`src/rtl/pipe_pkg.sv`:
```
// Shared definitions for the pipeline hazard controller.
// Provides the operand-forwarding select encodings, the controller FSM state
// encodings, the register-index width and a helper that computes one forward select.
package pipe_pkg;

  localparam int REG_W = 5;

  localparam logic [1:0] FWD_RF  = 2'd0;
  localparam logic [1:0] FWD_EX  = 2'd1;
  localparam logic [1:0] FWD_MEM = 2'd2;
  localparam logic [1:0] FWD_WB  = 2'd3;

  typedef logic [1:0] state_t;
  localparam state_t ST_RUN     = 2'd0;
  localparam state_t ST_WAIT    = 2'd1;
  localparam state_t ST_ERR_REL = 2'd2;

  // Youngest producer wins. A load in EX has no data yet, so it is skipped here.
  // The load-use stall covers that case.
  function automatic logic [1:0] fwd_sel(
    input logic             use_src,
    input logic [REG_W-1:0] src,
    input logic             regwr_ex,
    input logic             memrd_ex,
    input logic [REG_W-1:0] rd_ex,
    input logic             regwr_mem,
    input logic [REG_W-1:0] rd_mem,
    input logic             regwr_wb,
    input logic [REG_W-1:0] rd_wb
  );
    logic [1:0] sel;
    sel = FWD_RF;
    if (use_src && (src != '0)) begin
      if (regwr_ex && !memrd_ex && (rd_ex == src))  sel = FWD_EX;
      else if (regwr_mem && (rd_mem == src))        sel = FWD_MEM;
      else if (regwr_wb && (rd_wb == src))          sel = FWD_WB;
    end
    return sel;
  endfunction

endpackage

```
`src/rtl/pipeline_hazard_sat_counter.sv`:
```
// Saturating up-counter used for the hazard event statistics.
// Ports: clk, rst (sync, active-high), inc_i (count enable), cnt_o (count value).
// The count holds at all-ones and does not wrap.
module sat_counter #(
  parameter int CNT_W = 16
) (
  input  logic             clk,
  input  logic             rst,
  input  logic             inc_i,
  output logic [CNT_W-1:0] cnt_o
);

  logic [CNT_W-1:0] cnt_q;

  always_ff @(posedge clk) begin
    if (rst)                          cnt_q <= '0;
    else if (inc_i && (cnt_q != '1))  cnt_q <= cnt_q + 1'b1;
  end

  assign cnt_o = cnt_q;

endmodule

```
`src/rtl/pipeline_hazard_ctrl.sv`:
```
// Central hazard controller for the 5-stage pipeline.
// Inputs:  ID register-use fields (rs_id/rt_id/use_*), take_id, the EX/MEM/WB
//          destination/control fields, and mem_ready from the data memory.
// Outputs: PC/IF-ID/ID-EX controls (pc_en, disable_IR, kill, stall, freeze),
//          ID forwarding selects fwdA/fwdB, sticky mem_err, and event counters.
//
//  state   | meaning
//  RUN     | normal flow; a memory wait moves to WAIT
//  WAIT    | MEM access outstanding, watchdog counting
//  ERR_REL | watchdog expired; access forced complete for one cycle
module pipeline_hazard_ctrl
  import pipe_pkg::*;
#(
  parameter int CNT_W       = 16,
  parameter int MEM_TIMEOUT = 64
) (
  input  logic             clk,
  input  logic             rst,
  input  logic [REG_W-1:0] rs_id,
  input  logic [REG_W-1:0] rt_id,
  input  logic             use_rs_id,
  input  logic             use_rt_id,
  input  logic             take_id,
  input  logic             RegWr_EX,
  input  logic             MemRd_EX,
  input  logic [REG_W-1:0] Rd_EX,
  input  logic             RegWr_MEM,
  input  logic             MemRd_MEM,
  input  logic             MemWr_MEM,
  input  logic [REG_W-1:0] Rd_MEM,
  input  logic             RegWr_WB,
  input  logic [REG_W-1:0] Rd_WB,
  input  logic             mem_ready,
  output logic             pc_en,
  output logic             disable_IR,
  output logic             kill,
  output logic             stall,
  output logic             freeze,
  output logic [1:0]       fwdA,
  output logic [1:0]       fwdB,
  output logic             mem_err,
  output logic [CNT_W-1:0] stall_cnt,
  output logic [CNT_W-1:0] kill_cnt,
  output logic [CNT_W-1:0] wait_cnt
);

  localparam int WD_W = $clog2(MEM_TIMEOUT + 1);
  localparam logic [WD_W-1:0] WD_LAST = WD_W'(MEM_TIMEOUT - 1);
  localparam logic [WD_W-1:0] WD_ONE  = WD_W'(1);

  state_t          state_q, state_d;
  logic [WD_W-1:0] wd_q, wd_d;
  logic            err_q, err_d;
  logic            lu, mw;

  assign fwdA = fwd_sel(use_rs_id, rs_id, RegWr_EX, MemRd_EX, Rd_EX,
                        RegWr_MEM, Rd_MEM, RegWr_WB, Rd_WB);
  assign fwdB = fwd_sel(use_rt_id, rt_id, RegWr_EX, MemRd_EX, Rd_EX,
                        RegWr_MEM, Rd_MEM, RegWr_WB, Rd_WB);

  assign lu = MemRd_EX && RegWr_EX && (Rd_EX != '0) &&
              ((use_rs_id && (Rd_EX == rs_id)) || (use_rt_id && (Rd_EX == rt_id)));

  // In ERR_REL the stuck access is treated as done, so it cannot freeze again.
  assign mw = (MemRd_MEM || MemWr_MEM) && !mem_ready && (state_q != ST_ERR_REL);

  // A branch under a stall is not squashed yet. The ID instruction is held,
  // so take_id is still present when the stall releases and kills then.
  always_comb begin
    pc_en      = 1'b1;
    disable_IR = 1'b0;
    kill       = 1'b0;
    stall      = 1'b0;
    freeze     = 1'b0;
    if (mw) begin
      freeze     = 1'b1;
      pc_en      = 1'b0;
      disable_IR = 1'b1;
    end else if (lu) begin
      pc_en      = 1'b0;
      disable_IR = 1'b1;
      stall      = 1'b1;
    end else if (take_id) begin
      kill = 1'b1;
    end
  end

  always_comb begin
    state_d = state_q;
    wd_d    = wd_q;
    err_d   = err_q;
    case (state_q)
      ST_RUN: begin
        if (mw) begin
          state_d = ST_WAIT;
          wd_d    = WD_ONE;
        end
      end
      ST_WAIT: begin
        if (!mw) begin
          state_d = ST_RUN;
          wd_d    = '0;
        end else if (wd_q == WD_LAST) begin
          state_d = ST_ERR_REL;
          err_d   = 1'b1;
        end else begin
          wd_d = wd_q + 1'b1;
        end
      end
      ST_ERR_REL: begin
        state_d = ST_RUN;
        wd_d    = '0;
      end
      default: begin
        state_d = ST_RUN;
        wd_d    = '0;
      end
    endcase
  end

  always_ff @(posedge clk) begin
    if (rst) begin
      state_q <= ST_RUN;
      wd_q    <= '0;
      err_q   <= 1'b0;
    end else begin
      state_q <= state_d;
      wd_q    <= wd_d;
      err_q   <= err_d;
    end
  end

  assign mem_err = err_q;

  sat_counter #(.CNT_W(CNT_W)) u_stall_cnt (
    .clk(clk), .rst(rst), .inc_i(stall), .cnt_o(stall_cnt)
  );

  sat_counter #(.CNT_W(CNT_W)) u_kill_cnt (
    .clk(clk), .rst(rst), .inc_i(kill), .cnt_o(kill_cnt)
  );

  sat_counter #(.CNT_W(CNT_W)) u_wait_cnt (
    .clk(clk), .rst(rst), .inc_i(freeze), .cnt_o(wait_cnt)
  );

endmodule

```
`config.mk`:
```
export PLATFORM = asap7
export DESIGN_NAME = pipeline_hazard_ctrl
export DESIGN_NICKNAME = d
export VERILOG_FILES = /design/src/rtl/pipe_pkg.sv /design/src/rtl/pipeline_hazard_sat_counter.sv /design/src/rtl/pipeline_hazard_ctrl.sv
export SDC_FILE = /design/constraint.sdc
export NUM_CORES = 1
export LEC_CHECK = 0
export BUFFER_PORTS_ARGS = -buffer_cell BUFx4_ASAP7_75t_R
export CAP_MARGIN = 10
export CORE_ASPECT_RATIO = 1.4
export CORE_MARGIN = 1
export CORE_UTILIZATION = 55
export CORNER = BC
export CTS_BUF_LIST = BUFx4_ASAP7_75t_R
export CTS_CLUSTER_SIZE = 30
export DETAILED_ROUTE_END_ITERATION = 16
export GPL_TIMING_DRIVEN = 1
export HOLD_SLACK_MARGIN = 2.0
export PLACE_DENSITY_LB_ADDON = 0.25
export REMOVE_ABC_BUFFERS = 1
export SYNTH_ARGS = -nofsm -noshare
export SYNTH_HDL_FRONTEND = slang
export SYNTH_SLANG_ARGS = --single-unit
```
`constraint.sdc`:
```
# times in ps, capacitances in fF
create_clock -name clk -period 255 [get_ports clk]
set_clock_uncertainty 10 [all_clocks]
set_input_delay 51 -clock clk [delete_from_list [all_inputs] [get_ports clk]]
set_output_delay 51 -clock clk [all_outputs]
set_load 5 [all_outputs]
```
# After elaboration in Yosys (flattened, before gate mapping)
# Cells that the tools add are included.
# classes
addsub	4
eq_ne	15
muxes	25
reduce_logical	30
# ops
cell	n
adder 16 x 1 -> 16 bit, second input constant	3
inequality test 16 bit, second input constant	3
equality test 5 bit	6
two-way mux 2 bit	11
two-way mux 7 bit	3
logical AND 1 bit	19
nonzero test 5 bit	3
case mux 7 bit (2 select lines)	1
two-way mux 1 bit	9
adder 7 x 1 -> 7 bit, second input constant	1
equality test 7 x 6 -> 1 bit, second input constant	1
inequality test 3 bit, second input constant	2
inequality test 2 bit, second input constant	2
case mux 2 bit (2 select lines)	1
AND reduction 2 bit	2
AND reduction 3 bit	1
equality test 2 x 1 -> 1 bit, second input constant	1
zero test 1 bit	2
zero test 2 bit	1
logical OR 1 bit	2
# word_totals
regBits	58
input_bits	37
elab_cells	80

# Depth between registers and ports, before layout
# Gate-level depths: netlist of run 1.
# depth
depth_word	7
mapped_depth	8

# By module
# Synthesis of run 1 repeated with hierarchy kept, for this count alone.
# hier_totals
cells_unflattened	424
hier_area_um2	55.244
# by_module_without_submodules
mod	instances	cells_each	area_per_inst_um2
sat_counter	3	95	12.787
pipeline_hazard_ctrl	1	139	16.884

# Worst setup path after synthesis of run 1
# Ideal clock, no wire load.
# synth_timing
kind	in2out
startpoint	in Rd_EX[3]
endpoint	out pc_en
t_arrival_ps	205.5
required_ps	194.0
path_slack_ps	-11.5
stages	7
path_buffers	1
cell_sequence	XNOR2x2 > AND3x1 > AND3x1 > OAI21x1 > BUFx2 > NAND2x1 > INVx1
# synth_between
elab_chain_cells	6
elab_cells_between_ends	10
cone_classes	eq/ne (2); mux (2); reduce/logical (6)
# synth_lines
element	line	text
from (decl)	pipeline_hazard_ctrl.sv:26	input logic [REG_W-1:0] Rd_EX,
equality test 5 bit	pipeline_hazard_ctrl.sv:62	((use_rs_id && (Rd_EX == rs_id)) || (use_rt_id && (Rd_EX == rt_id)));
logical AND 1 bit	pipeline_hazard_ctrl.sv:62	
logical OR 1 bit	pipeline_hazard_ctrl.sv:62	
logical AND 1 bit *	pipeline_hazard_ctrl.sv:61	assign lu = MemRd_EX && RegWr_EX && (Rd_EX != '0) &&
two-way mux 1 bit *	pipeline_hazard_ctrl.sv:79	end else if (lu) begin
two-way mux 1 bit *	pipeline_hazard_ctrl.sv:75	if (mw) begin
to (decl)	pipeline_hazard_ctrl.sv:34	output logic pc_en,
# Every way passes the cells marked *; elsewhere a longest branch is shown, timed or not.

# Worst setup path in the final report of run 1
# layout_timing
startpoint	in rs_id[0]
endpoint	out pc_en
# layout_between
elab_chain_cells	6
# layout_lines
element	line	text
from (decl)	pipeline_hazard_ctrl.sv:19	input logic [REG_W-1:0] rs_id,
equality test 5 bit	pipeline_hazard_ctrl.sv:62	
logical AND 1 bit	pipeline_hazard_ctrl.sv:62	
logical OR 1 bit	pipeline_hazard_ctrl.sv:62	
logical AND 1 bit	pipeline_hazard_ctrl.sv:61	
two-way mux 1 bit	pipeline_hazard_ctrl.sv:79	
two-way mux 1 bit	pipeline_hazard_ctrl.sv:75	
# No other way between the ends.

==> impl_metrics.tcl, run 1 <==
set metrics [dict create \
    status "finished clean" \
    cts_tree "done" \
    cp_data_required_time_ps 194 \
    cellInternalPower_mw 0.527 \
    arrival_ps 193 \
    final_cell_mix "BUFx4, INVx1, DFFHQNx1, BUFx3, OR3x1" \
    syn_area_per_cell_sq_um 0.123 \
    effective_utilization_at_floorplan_pct 56.8 \
    dieHeight_um 13.6 \
    wirelength_m2_um 369 \
    maxSlewHeadroom_pct 77.0 \
    worst_path_clk_slew_ps 15 \
    drv.max_cap_violation_count 0 \
    cts.htree.levels 3 \
    drc 0 \
    detailroute.wirelength.m4_um 108 \
    grt.overflow.total 0 \
    rsz_0062_raised_after_global_routing "yes" \
    sequentialPowerShare_pct 48.5 \
    worstSetupStartpointType "input port" \
    switching_share_pct 26.7 \
    tritoncts_num_sinks 58 \
    track_usage_pct 10.5 \
    finish.instance_area_sq_um 68.4 \
    synth.top_cells.by_area "DFFHQNx1, INVx1, OAI21x1, OA211x2, XNOR2x2" \
    reg2reg_from "u_stall_cnt.cnt_o[2]" \
    hold-path-endpoint "wd_q[4]" \
    slowest_stage_cell_cp "AND3x1" \
    total_leakage_power_nw 47.4 \
    port-buffer-count 94 \
    critical-path-top-delay-family "simple AND/OR/NAND/NOR gates" \
    drive_above_1_share_pct 43.5 \
    i_o_pin_cnt 95 \
    placeableCoreArea_sq_um 93.1 \
    hold_buffers 0 \
    setup_total_negative_slack_ps 0 \
    fin_hold_ws_ps 16.9 \
    worst_skew_pair.late_latency_ps 46 \
    holdCritStartpoint "rst" \
    die_area_sq_um 140 \
    hold_class "input port to flip-flop" \
    synth.top_cell.area_share_pct 32.0 \
    detail_route.wirelength_mm 1.17 \
    rr_worst_depth 6 \
    endpoint_kind "output pin" \
    grt_pass1_wl_mm 1.91 \
    dieWidth_um 10.3 \
    final.min_clock_period_ps 254 \
    cts_max_path_buffers 2 \
    report.final.hold_viol_count 0 \
    holdPathStages 2 \
    globalplace.congestion 0.582 \
    setup_viol_count_final 0 \
    crit_type "input port to output pin" \
    worst-path-buf-inv 3 \
    synth_cell_type_count 36 \
    maxSlewViolCount 0 \
    p_switching_mw 0.192 \
    numCtsBuffers 9 \
    count_of_state_elements_after_synthesis 58 \
    r2r_end "u_stall_cnt.cnt_o[13]" \
    max_freq_mhz 3940 \
    post_syn_instances 431 \
    core.rowCount 42 \
    slowest_delay_ps 22 \
    routed-via-count 4301 \
    initialDrtViolationCount 163 \
    regToRegSetupSlack_ps 16 \
    tightestPinTransition_ps 73.6 \
    ant_nets 0 \
    sequential_cell_area_fraction_in_the_yosys_report_pct 32.0 \
    drt_pass1_iterations 3 \
    grt_max_degree 41 \
    routedWlPerCell_um 1.82 \
    final_nets 589 \
    instance_area_at_placement_sq_um 66.0 \
    postLayoutCoreUtil_pct 73.5 \
    commonest_non_fill_non_tap_cell_in_the_layout "BUFx4" \
    synth_top_area_cell "DFFHQNx1" \
    layout_overhead_on_the_synthesized_area_pct 29.4 \
    power_frac_clock_pct 32.8 \
    route.m3.wl_um 645 \
    critical_path.cell_chain "BUFx4, XNOR2x2, AND3x1, AND3x1, OAI21x1, NAND2x2, INVx1, BUFx4" \
    first_global_vias 4251 \
    power.share.combinational_pct 18.7 \
    insertedDiodeCount 0 \
    dpl.hpwl_um 935 \
    min_period_over_period_pct 99.5 \
    via_per_inst 6.72 \
    crit_fanout 4 \
    vdd_drop_max_mv 3.69 \
    clk_root_buffer_cell "BUFx4" \
    synthesis.yosys.warnings 1 \
    power.density_cell_area_nw_per_um2 10500 \
    synth.cell_area_sq_um 52.9 \
]
-- kinds of logic (layout without fill, tap and decap cells) --
logic type | Yosys count | count (layout) | synth area share (%)
DFF | 58 | 58 | 32.0
xor gates and xnor gates | 30 | 30 | 9.16
and+or+nand+nor | 158 | 158 | 29.5
buffers and inverters | 93 | 218 | 8.99
AOI/OAI and AO/OA | 92 | 92 | 20.4
-- worst reg2reg max path, delay by kind of cell (launching register included) --
| family | cells | stage delay (ps) |
|---|---|---|
| DFF | 1 | 49 |
| and+or+nand+nor | 6 | 172 |
-- state kept, by name, indices dropped and copies added, names as in the netlist --
signal and cells:
mem_err 1, u_stall_cnt.cnt_o 16, state_q 2, u_kill_cnt.cnt_o 16, wd_q 7, u_wait_cnt.cnt_o 16
-- power by group through the flow --
stage | clock [mW] | combinational (mW) | sequential (mW)
6_report | 0.235 | 0.134 | 0.349
5_1_grt | 0.247 | 0.139 | 0.349
4_1_cts | 0.235 | 0.132 | 0.349
3_5_place_dp | 0 | 0.128 | 0.361
3_3_place_gp | 0 | 0.127 | 0.361
2_1_floorplan | 0 | 0.0730 | 0.361
-- synth_stat cells --
cell type	instances
OR4x1	21
OR3x2	2
OA21x2	13
AO31x2	1
NOR2x2	2
AOI211x1	8
AND3x1	22
OR3x4	4
AND4x1	7
NOR3x1	3
AO221x1	3
NOR2x1	12
DFFHQNx1	58
OR4x2	5
INVx2	1
XNOR2x2	14
AND3x2	3
XOR2x2	14
BUFx2	13
AND5x1	3
OR3x1	25
OR2x2	9
OR2x6	1
OA211x2	21
OR5x1	13
OAI21x1	22
XNOR2x1	2
OAI22x1	1
INVx1	75
NAND2x1	19
AO21x1	16
BUFx6f	2
AND2x2	6
BUFx3	2
AND2x4	1
AOI21x1	7
-- repair_timing --
item                                   in CTS  in global routing
setup endpoints to repair                   7                  8
pin swaps                                   4                  9
resized for setup                          12                  9
endpoints found under the hold margin       0                  0
setup buffers                               1                  4
-- metrics by stage --
| stage | instances | setup slack, ps | total power, mW |
|---|---|---|---|
| floorplan | 414 | -80.3 | 0.434 |
| detailed placement | 620 | -3.71 | 0.489 |
| finish | 640 | 1.21 | 0.719 |
| global route | 640 | -3.30 | 0.734 |
| CTS | 636 | -0.0797 | 0.716 |
| global placement | 620 | -2.29 | 0.487 |
-- area by class of cell --
| class | count | area [sq um] |
|---|---|---|
| Clock inverter | 4 | 0.262 |
| Inverter | 76 | 3.35 |
| Fill cell | 504 | 24.7 |
| Multi-Input combinational cell | 280 | 31.4 |
| Timing Repair Buffer | 127 | 12.9 |
| Clock buffer | 11 | 1.12 |
| Tap cell | 84 | 2.45 |
| Sequential cell | 58 | 16.9 |
-- how the worst max path moves through the flow --
stage | start | endpoint | slack (ps) | cells past startpoint
4_1_cts | rt_id[3] | fwdB[1] | -0.08 | 8
2_1_floorplan | rt_id[1] | pc_en | -80 | 6
6_report | rs_id[0] | pc_en | 1 | 8
5_1_grt | rs_id[0] | pc_en | -3 | 8
3_3_place_gp | rt_id[0] | fwdB[1] | -2 | 7
3_5_place_dp | rt_id[3] | fwdB[1] | -4 | 8
-- routing by layer --
layer | part of all wire (%) | GRT usage [%] | up-vias
M7 | 0 | 0 | -
M3 | 55 | 24.2 | 255
M1 | - | - | 1744
M6 | 0 | 0 | 0
M4 | 9.3 | 4.80 | 51
M5 | 3.6 | 3.53 | 0
M2 | 32 | 18.4 | 2251
No activity file was read; power rests on OpenSTA's default activity.
==> run 2: changes to the inputs <==
Settings changed: SYNTH_HIERARCHICAL set to 1, SYNTH_MINIMUM_KEEP_SIZE set to 0.
==> run 2 against run 1 <==
Net effect:
- worst hold slack improved by 3.4 ps
- final cell count shrank 0.16%
- register-to-register slack gained 20 ps
- global-route usage down 0.60 points
- routed wire length fell by 3.4%
- maximum frequency down 0.32%
- core utilization shrank 0.14 points
==> impl_metrics.tcl, run 2 <==
set metrics [dict create \
    status "finished clean" \
    post_synth_and_or_nand_nor_area_fraction_pct 34.1 \
    synth_xor_xnor_area_share_pct 20.5 \
    via_per_inst 6.28 \
    commonest_non_fill_non_tap_cell_in_the_layout "BUFx4" \
    setup_viol_count_final 0 \
    detailroute.wirelength.m4_um 117 \
    port-buffer-count 94 \
    hold_class "input port to flip-flop" \
    wirelength_m2_um 362 \
    holdCritStartpoint "rst" \
    worst-path-buf-inv 3 \
    reg2reg_from "state_q[0]" \
    effective_utilization_at_floorplan_pct 56.5 \
    report.final.hold_viol_count 0 \
    setup_total_negative_slack_ps 0 \
    worst_skew_pair.late_latency_ps 46 \
    synthesis.yosys.warnings 35 \
    cts_max_path_buffers 2 \
    synth.most_common_cell "INVx1" \
    count_of_state_elements_after_synthesis 58 \
    grt_max_degree 39 \
    rsz_0062_raised_after_global_routing "yes" \
    synth_top_area_cell "DFFHQNx1" \
    postLayoutCoreUtil_pct 73.4 \
    first_global_vias 4139 \
    slowest_delay_ps 26 \
    postLayoutSetupSlackWorst_ps 0.391 \
    yosys_most_used_dff "DFFHQNx1" \
    max_freq_mhz 3930 \
    drt_pass1_iterations 4 \
    hold_buffers 0 \
    syn_area_per_cell_sq_um 0.130 \
    tightestPinTransition_ps 95.7 \
    detail_route.wirelength_mm 1.13 \
    largest_family_of_logic_cells_by_synthesized_area "simple AND/OR/NAND/NOR gates" \
    placeableCoreArea_sq_um 97.8 \
    synth_cell_type_count 35 \
    dieHeight_um 13.9 \
    min_period_over_period_pct 99.8 \
    drv.max_cap_violation_count 0 \
    track_usage_pct 9.93 \
    core.rowCount 43 \
    tritoncts_num_sinks 58 \
    cp_data_required_time_ps 194 \
    endpoint_kind "output pin" \
    r2r_end "u_stall_cnt/cnt_o[14]" \
    final_nets 585 \
    grt.overflow.total 0 \
    power.density_cell_area_nw_per_um2 10300 \
    synth.top_cells.by_area "DFFHQNx1, NOR2x1, XNOR2x2, XNOR2x1, INVx1" \
    startpoint "rt_id[4]" \
    cts_tree "done" \
    crit_fanout 2 \
    drc 0 \
    final.min_clock_period_ps 255 \
    routed-via-count 4016 \
    arrival_ps 194 \
    post_syn_instances 424 \
    worstSetupStartpointType "input port" \
    initialDrtViolationCount 36 \
    finish.cell_count_without_fillers 639 \
    drive_above_1_share_pct 46.1 \
    final_cell_mix "BUFx4, INVx1, NOR2x1, DFFHQNx1, XNOR2x2" \
    ant_nets 0 \
    critical-path-top-delay-family "simple AND/OR/NAND/NOR gates" \
    fin_hold_ws_ps 20.3 \
    critical_path.cell_chain "BUFx12f, BUFx6f, XOR2x2, OR4x1, OR3x1, AO32x1, AND2x2, BUFx6f" \
    globalplace.congestion 0.605 \
    crit_type "input port to output pin" \
    postSynth.asyncResetShare_pct 0 \
    route.m3.wl_um 605 \
    num-fill-cells 502 \
    place_worst_setup_slack_ps -31.2 \
    clk_root_buffer_cell "BUFx4" \
    grt_pass1_wl_mm 1.88 \
    critical_path_cell_count 8 \
    numCtsBuffers 9 \
    maxSlewViolCount 0 \
    compound_gate_fraction_of_synth_area_pct 7.34 \
    i_o_pin_cnt 95 \
    layout_overhead_on_the_synthesized_area_pct 29.9 \
    worst_path_clk_slew_ps 17 \
    synth.top_cell.area_share_pct 30.6 \
    dpl.hpwl_um 909 \
    sequential_cell_area_fraction_in_the_yosys_report_pct 30.6 \
    cts.htree.levels 3 \
    hold-path-endpoint "u_stall_cnt/cnt_o[6]" \
    dp_cells 621 \
    routedWlPerCell_um 1.76 \
    total_leakage_power_nw 50.4 \
    vdd_drop_max_mv 4.18 \
    instance_area_at_placement_sq_um 68.8 \
    synthTopCellsByCount "INVx1, NOR2x1, DFFHQNx1" \
    holdPathStages 2 \
    worst_path_most_repeated_cell "BUFx6f" \
    synth_adder_area_share_pct 0 \
    insertedDiodeCount 0 \
    regToRegSetupSlack_ps 36 \
    slowest_stage_cell_cp "OR4x1" \
    die_area_sq_um 145 \
    maxSlewHeadroom_pct 70.1 \
    power.total_mw 0.737 \
    rr_worst_depth 8 \
    finish.instance_area_sq_um 71.7 \
    dieWidth_um 10.5 \
    synth.cell_area_sq_um 55.2 \
]
-- run 2: logic make-up after synthesis --
logic type | Yosys count
compound gates | 35
buf+inv | 78
simple gates | 185
flops | 58
xor+xnor | 68
-- run 2: where the power goes --
part | total, mW | switching (mW) | internal (mW)
sequential | 0.349 | 0.00362 | 0.346
clock | 0.251 | 0.139 | 0.113
combinational | 0.137 | 0.0575 | 0.0792
total | 0.737 | 0.200 | 0.538
-- run 2: worst max-delay path by stage --
stage	to	slack, ps
floorplan	u_stall_cnt/cnt_o[14]	-49
global placement	u_kill_cnt/cnt_o[14]	-28
detailed placement	u_kill_cnt/cnt_o[14]	-31
CTS	kill	-4
global route	fwdB[0]	-3
finish	fwdB[0]	0.4
-- run 2: area by class of cell --
type                       count  area, sq um  area share, %
clock buffer                  11         1.12           1.56
timing repair buffer         127         13.8           19.2
sequential                    58         16.9           23.6
multi-input combinational    288         34.2           47.7
inverter                      64         2.80           3.90
tap                           86         2.51           3.50
clock inverter                 5        0.379          0.528
-- run 2: routing by layer --
layer | vias up | share of wire [%] | global-route usage, %
M1 | 1626 | - | -
M2 | 2135 | 32 | 17.1
M3 | 207 | 54 | 21.9
M4 | 48 | 10 | 5.63
M5 | 0 | 3.6 | 3.68
M6 | 0 | 0 | 0
M7 | - | 0 | 0
-- run 2: what timing repair did --
| item | 4_1_cts | 5_1_grt |
|---|---|---|
| pin swaps | 13 | 19 |
| setup buffers | 3 | 3 |
| resized for setup | 35 | 11 |
| endpoints found under the setup margin | 6 | 6 |
==> run 3: changes to the inputs <==
Settings changed: CTS_BUF_LIST BUFx4_ASAP7_75t_R to not set.
==> run 3 against run 2 <==
Net effect:
- register-to-register slack about the same
- combinational power about the same
- core utilization unchanged
- first-iteration DRC count up 42%
- maximum frequency down 0.13%
- critical path depth unchanged
- routed wire length up 0.18%
- worst hold slack about the same
- sequential power about the same
- via count up 0.62%
- die area unchanged
- cell area unchanged
- largest cell class unchanged
- largest power group unchanged
==> impl_metrics.tcl, run 3 (synthesis results as in run 2) <==
set metrics [dict create \
    status "finished clean" \
    insertedDiodeCount 0 \
    slowest_delay_ps 26 \
    dpl.hpwl_um 909 \
    layout_overhead_on_the_synthesized_area_pct 29.9 \
    final_nets 585 \
    tightestPinTransition_ps 83.1 \
    numCtsBuffers 9 \
    first_global_vias 4157 \
    setup_viol_count_final 0 \
    postLayoutSetupSlackWorst_ps 0.0709 \
    final.min_clock_period_ps 255 \
    maxSlewViolCount 0 \
    worst_path_clk_slew_ps 17 \
    track_usage_pct 9.90 \
    drc 0 \
    arrival_ps 194 \
    dieWidth_um 10.5 \
    setup_total_negative_slack_ps 0 \
    port-buffer-count 94 \
    worst_path_most_repeated_cell "BUFx6f" \
    commonest_non_fill_non_tap_cell_in_the_layout "BUFx4" \
    cts_max_path_buffers 2 \
    grt_max_degree 39 \
    crit_fanout 2 \
    slowest_stage_cell_cp "OR4x1" \
    routed-via-count 4041 \
    grt.overflow.total 0 \
    i_o_pin_cnt 95 \
    place_worst_setup_slack_ps -31.2 \
    core.rowCount 43 \
    min_period_over_period_pct 100 \
    drt_pass1_iterations 4 \
    drive_above_1_share_pct 46.1 \
    rsz_0062_raised_after_global_routing "yes" \
    seq_area_sq_um 16.9 \
    clk_root_buffer_cell "BUFx4" \
    detail_route.wirelength_mm 1.13 \
    placeableCoreArea_sq_um 97.8 \
    max_freq_mhz 3920 \
    num-fill-cells 498 \
    dieHeight_um 13.9 \
    switching_share_pct 27.0 \
    ant_nets 0 \
    maxSlewHeadroom_pct 74.0 \
    tritoncts_num_sinks 58 \
    cts.htree.levels 3 \
    worst_skew_pair.late_latency_ps 47 \
    hold_class "input port to flip-flop" \
    endpoint_kind "output pin" \
    power.share.combinational_pct 18.6 \
    critical_path.cell_chain "BUFx12f, BUFx6f, XOR2x2, OR4x1, OR3x1, AO32x1, AND2x2, BUFx6f" \
    final_cell_mix "BUFx4, INVx1, NOR2x1, DFFHQNx1, XNOR2x2" \
    p_switching_mw 0.199 \
    die_area_sq_um 145 \
    cellInternalPower_mw 0.537 \
    grt_pass1_wl_mm 1.87 \
    via_per_inst 6.32 \
    power.density_cell_area_nw_per_um2 10300 \
    effective_utilization_at_floorplan_pct 56.5 \
    total_leakage_power_nw 50.4 \
    cts_tree "done" \
    multi_input_area_sq_um 34.2 \
    worstSetupStartpointType "input port" \
    crit_type "input port to output pin" \
    power_frac_clock_pct 34.0 \
    drv.max_cap_violation_count 0 \
    sequentialPowerShare_pct 47.4 \
    cp_data_required_time_ps 194 \
    globalplace.congestion 0.605 \
    vdd_drop_max_mv 4.24 \
    initialDrtViolationCount 51 \
    report.final.hold_viol_count 0 \
    routedWlPerCell_um 1.77 \
]
-- run 3: cell types whose count changed in the layout (fill, tap and decap cells not counted), sizes merged --
cell and change:
INV -1, BUF +1
-- run 3: layer usage --
metal  track usage [%]  part of all wire [%]  up-vias  wire length [um]
M1                   -                     -     1626                 -
M2                17.0                    32     2150               357
M3                21.8                    54      216               607
M4                5.63                    11       49               119
M5                3.82                   3.8        0                43
M6                   0                     0        0                 0
M7                   0                     0        -                 0
-- run 3: area by class of cell --
cell class | count | area share, %
inverter | 64 | 3.90
multi-input combinational | 288 | 47.7
tap | 86 | 3.50
timing repair buffer | 127 | 19.2
clock buffer | 12 | 1.65
sequential | 58 | 23.6
clock inverter | 4 | 0.447
-- run 3: final timing paths --
path,start,to,slack [ps],depth (start not counted)
setup / recovery,rt_id[4],fwdB[0],0.07,8
hold / removal,rst,u_stall_cnt/cnt_o[6],20,2
setup reg to reg,state_q[0],u_stall_cnt/cnt_o[14],36,8
hold reg to reg,wd_q[6],state_q[1],32,1
-- run 3: worst max-delay path: cells and delay by family --
| kind | cells | cell delay, ps |
|---|---|---|
| AOI/OAI and AO/OA | 1 | 21 |
| xor gates and xnor gates | 1 | 18 |
| buffers and inverters | 3 | 35 |
| and+or+nand+nor | 3 | 67 |
-- run 3: repair_timing --
item | CTS | global route
hold buffers | 0 | 0
hold endpoints to repair | 0 | 0
endpoints found under the setup margin | 6 | 6
setup buffers | 3 | 3
pin swaps | 13 | 19
gates resized for setup | 35 | 11
-- run 3: power groups by stage --
| stage | Combinational [mW] | Clock (mW) | Sequential (mW) |
|---|---|---|---|
| after floorplan | 0.0676 | 0 | 0.361 |
| after global placement | 0.126 | 0 | 0.361 |
| after detailed placement | 0.128 | 0 | 0.361 |
| after CTS | 0.135 | 0.251 | 0.349 |
| after global routing | 0.141 | 0.263 | 0.349 |
| final | 0.137 | 0.250 | 0.349 |
-- run 3: stage by stage --
stage	hold slack [ps]	area, sq um	total power [mW]	cells	utilization, %
6_report	20.3	71.7	0.736	639	73.4
4_1_cts	19.4	71.4	0.735	638	73.0
2_1_floorplan	30.7	53.9	0.429	410	-
3_5_place_dp	33.0	68.8	0.489	621	70.3
3_3_place_gp	32.4	68.8	0.488	621	70.3
5_1_grt	17.4	71.7	0.754	639	73.4
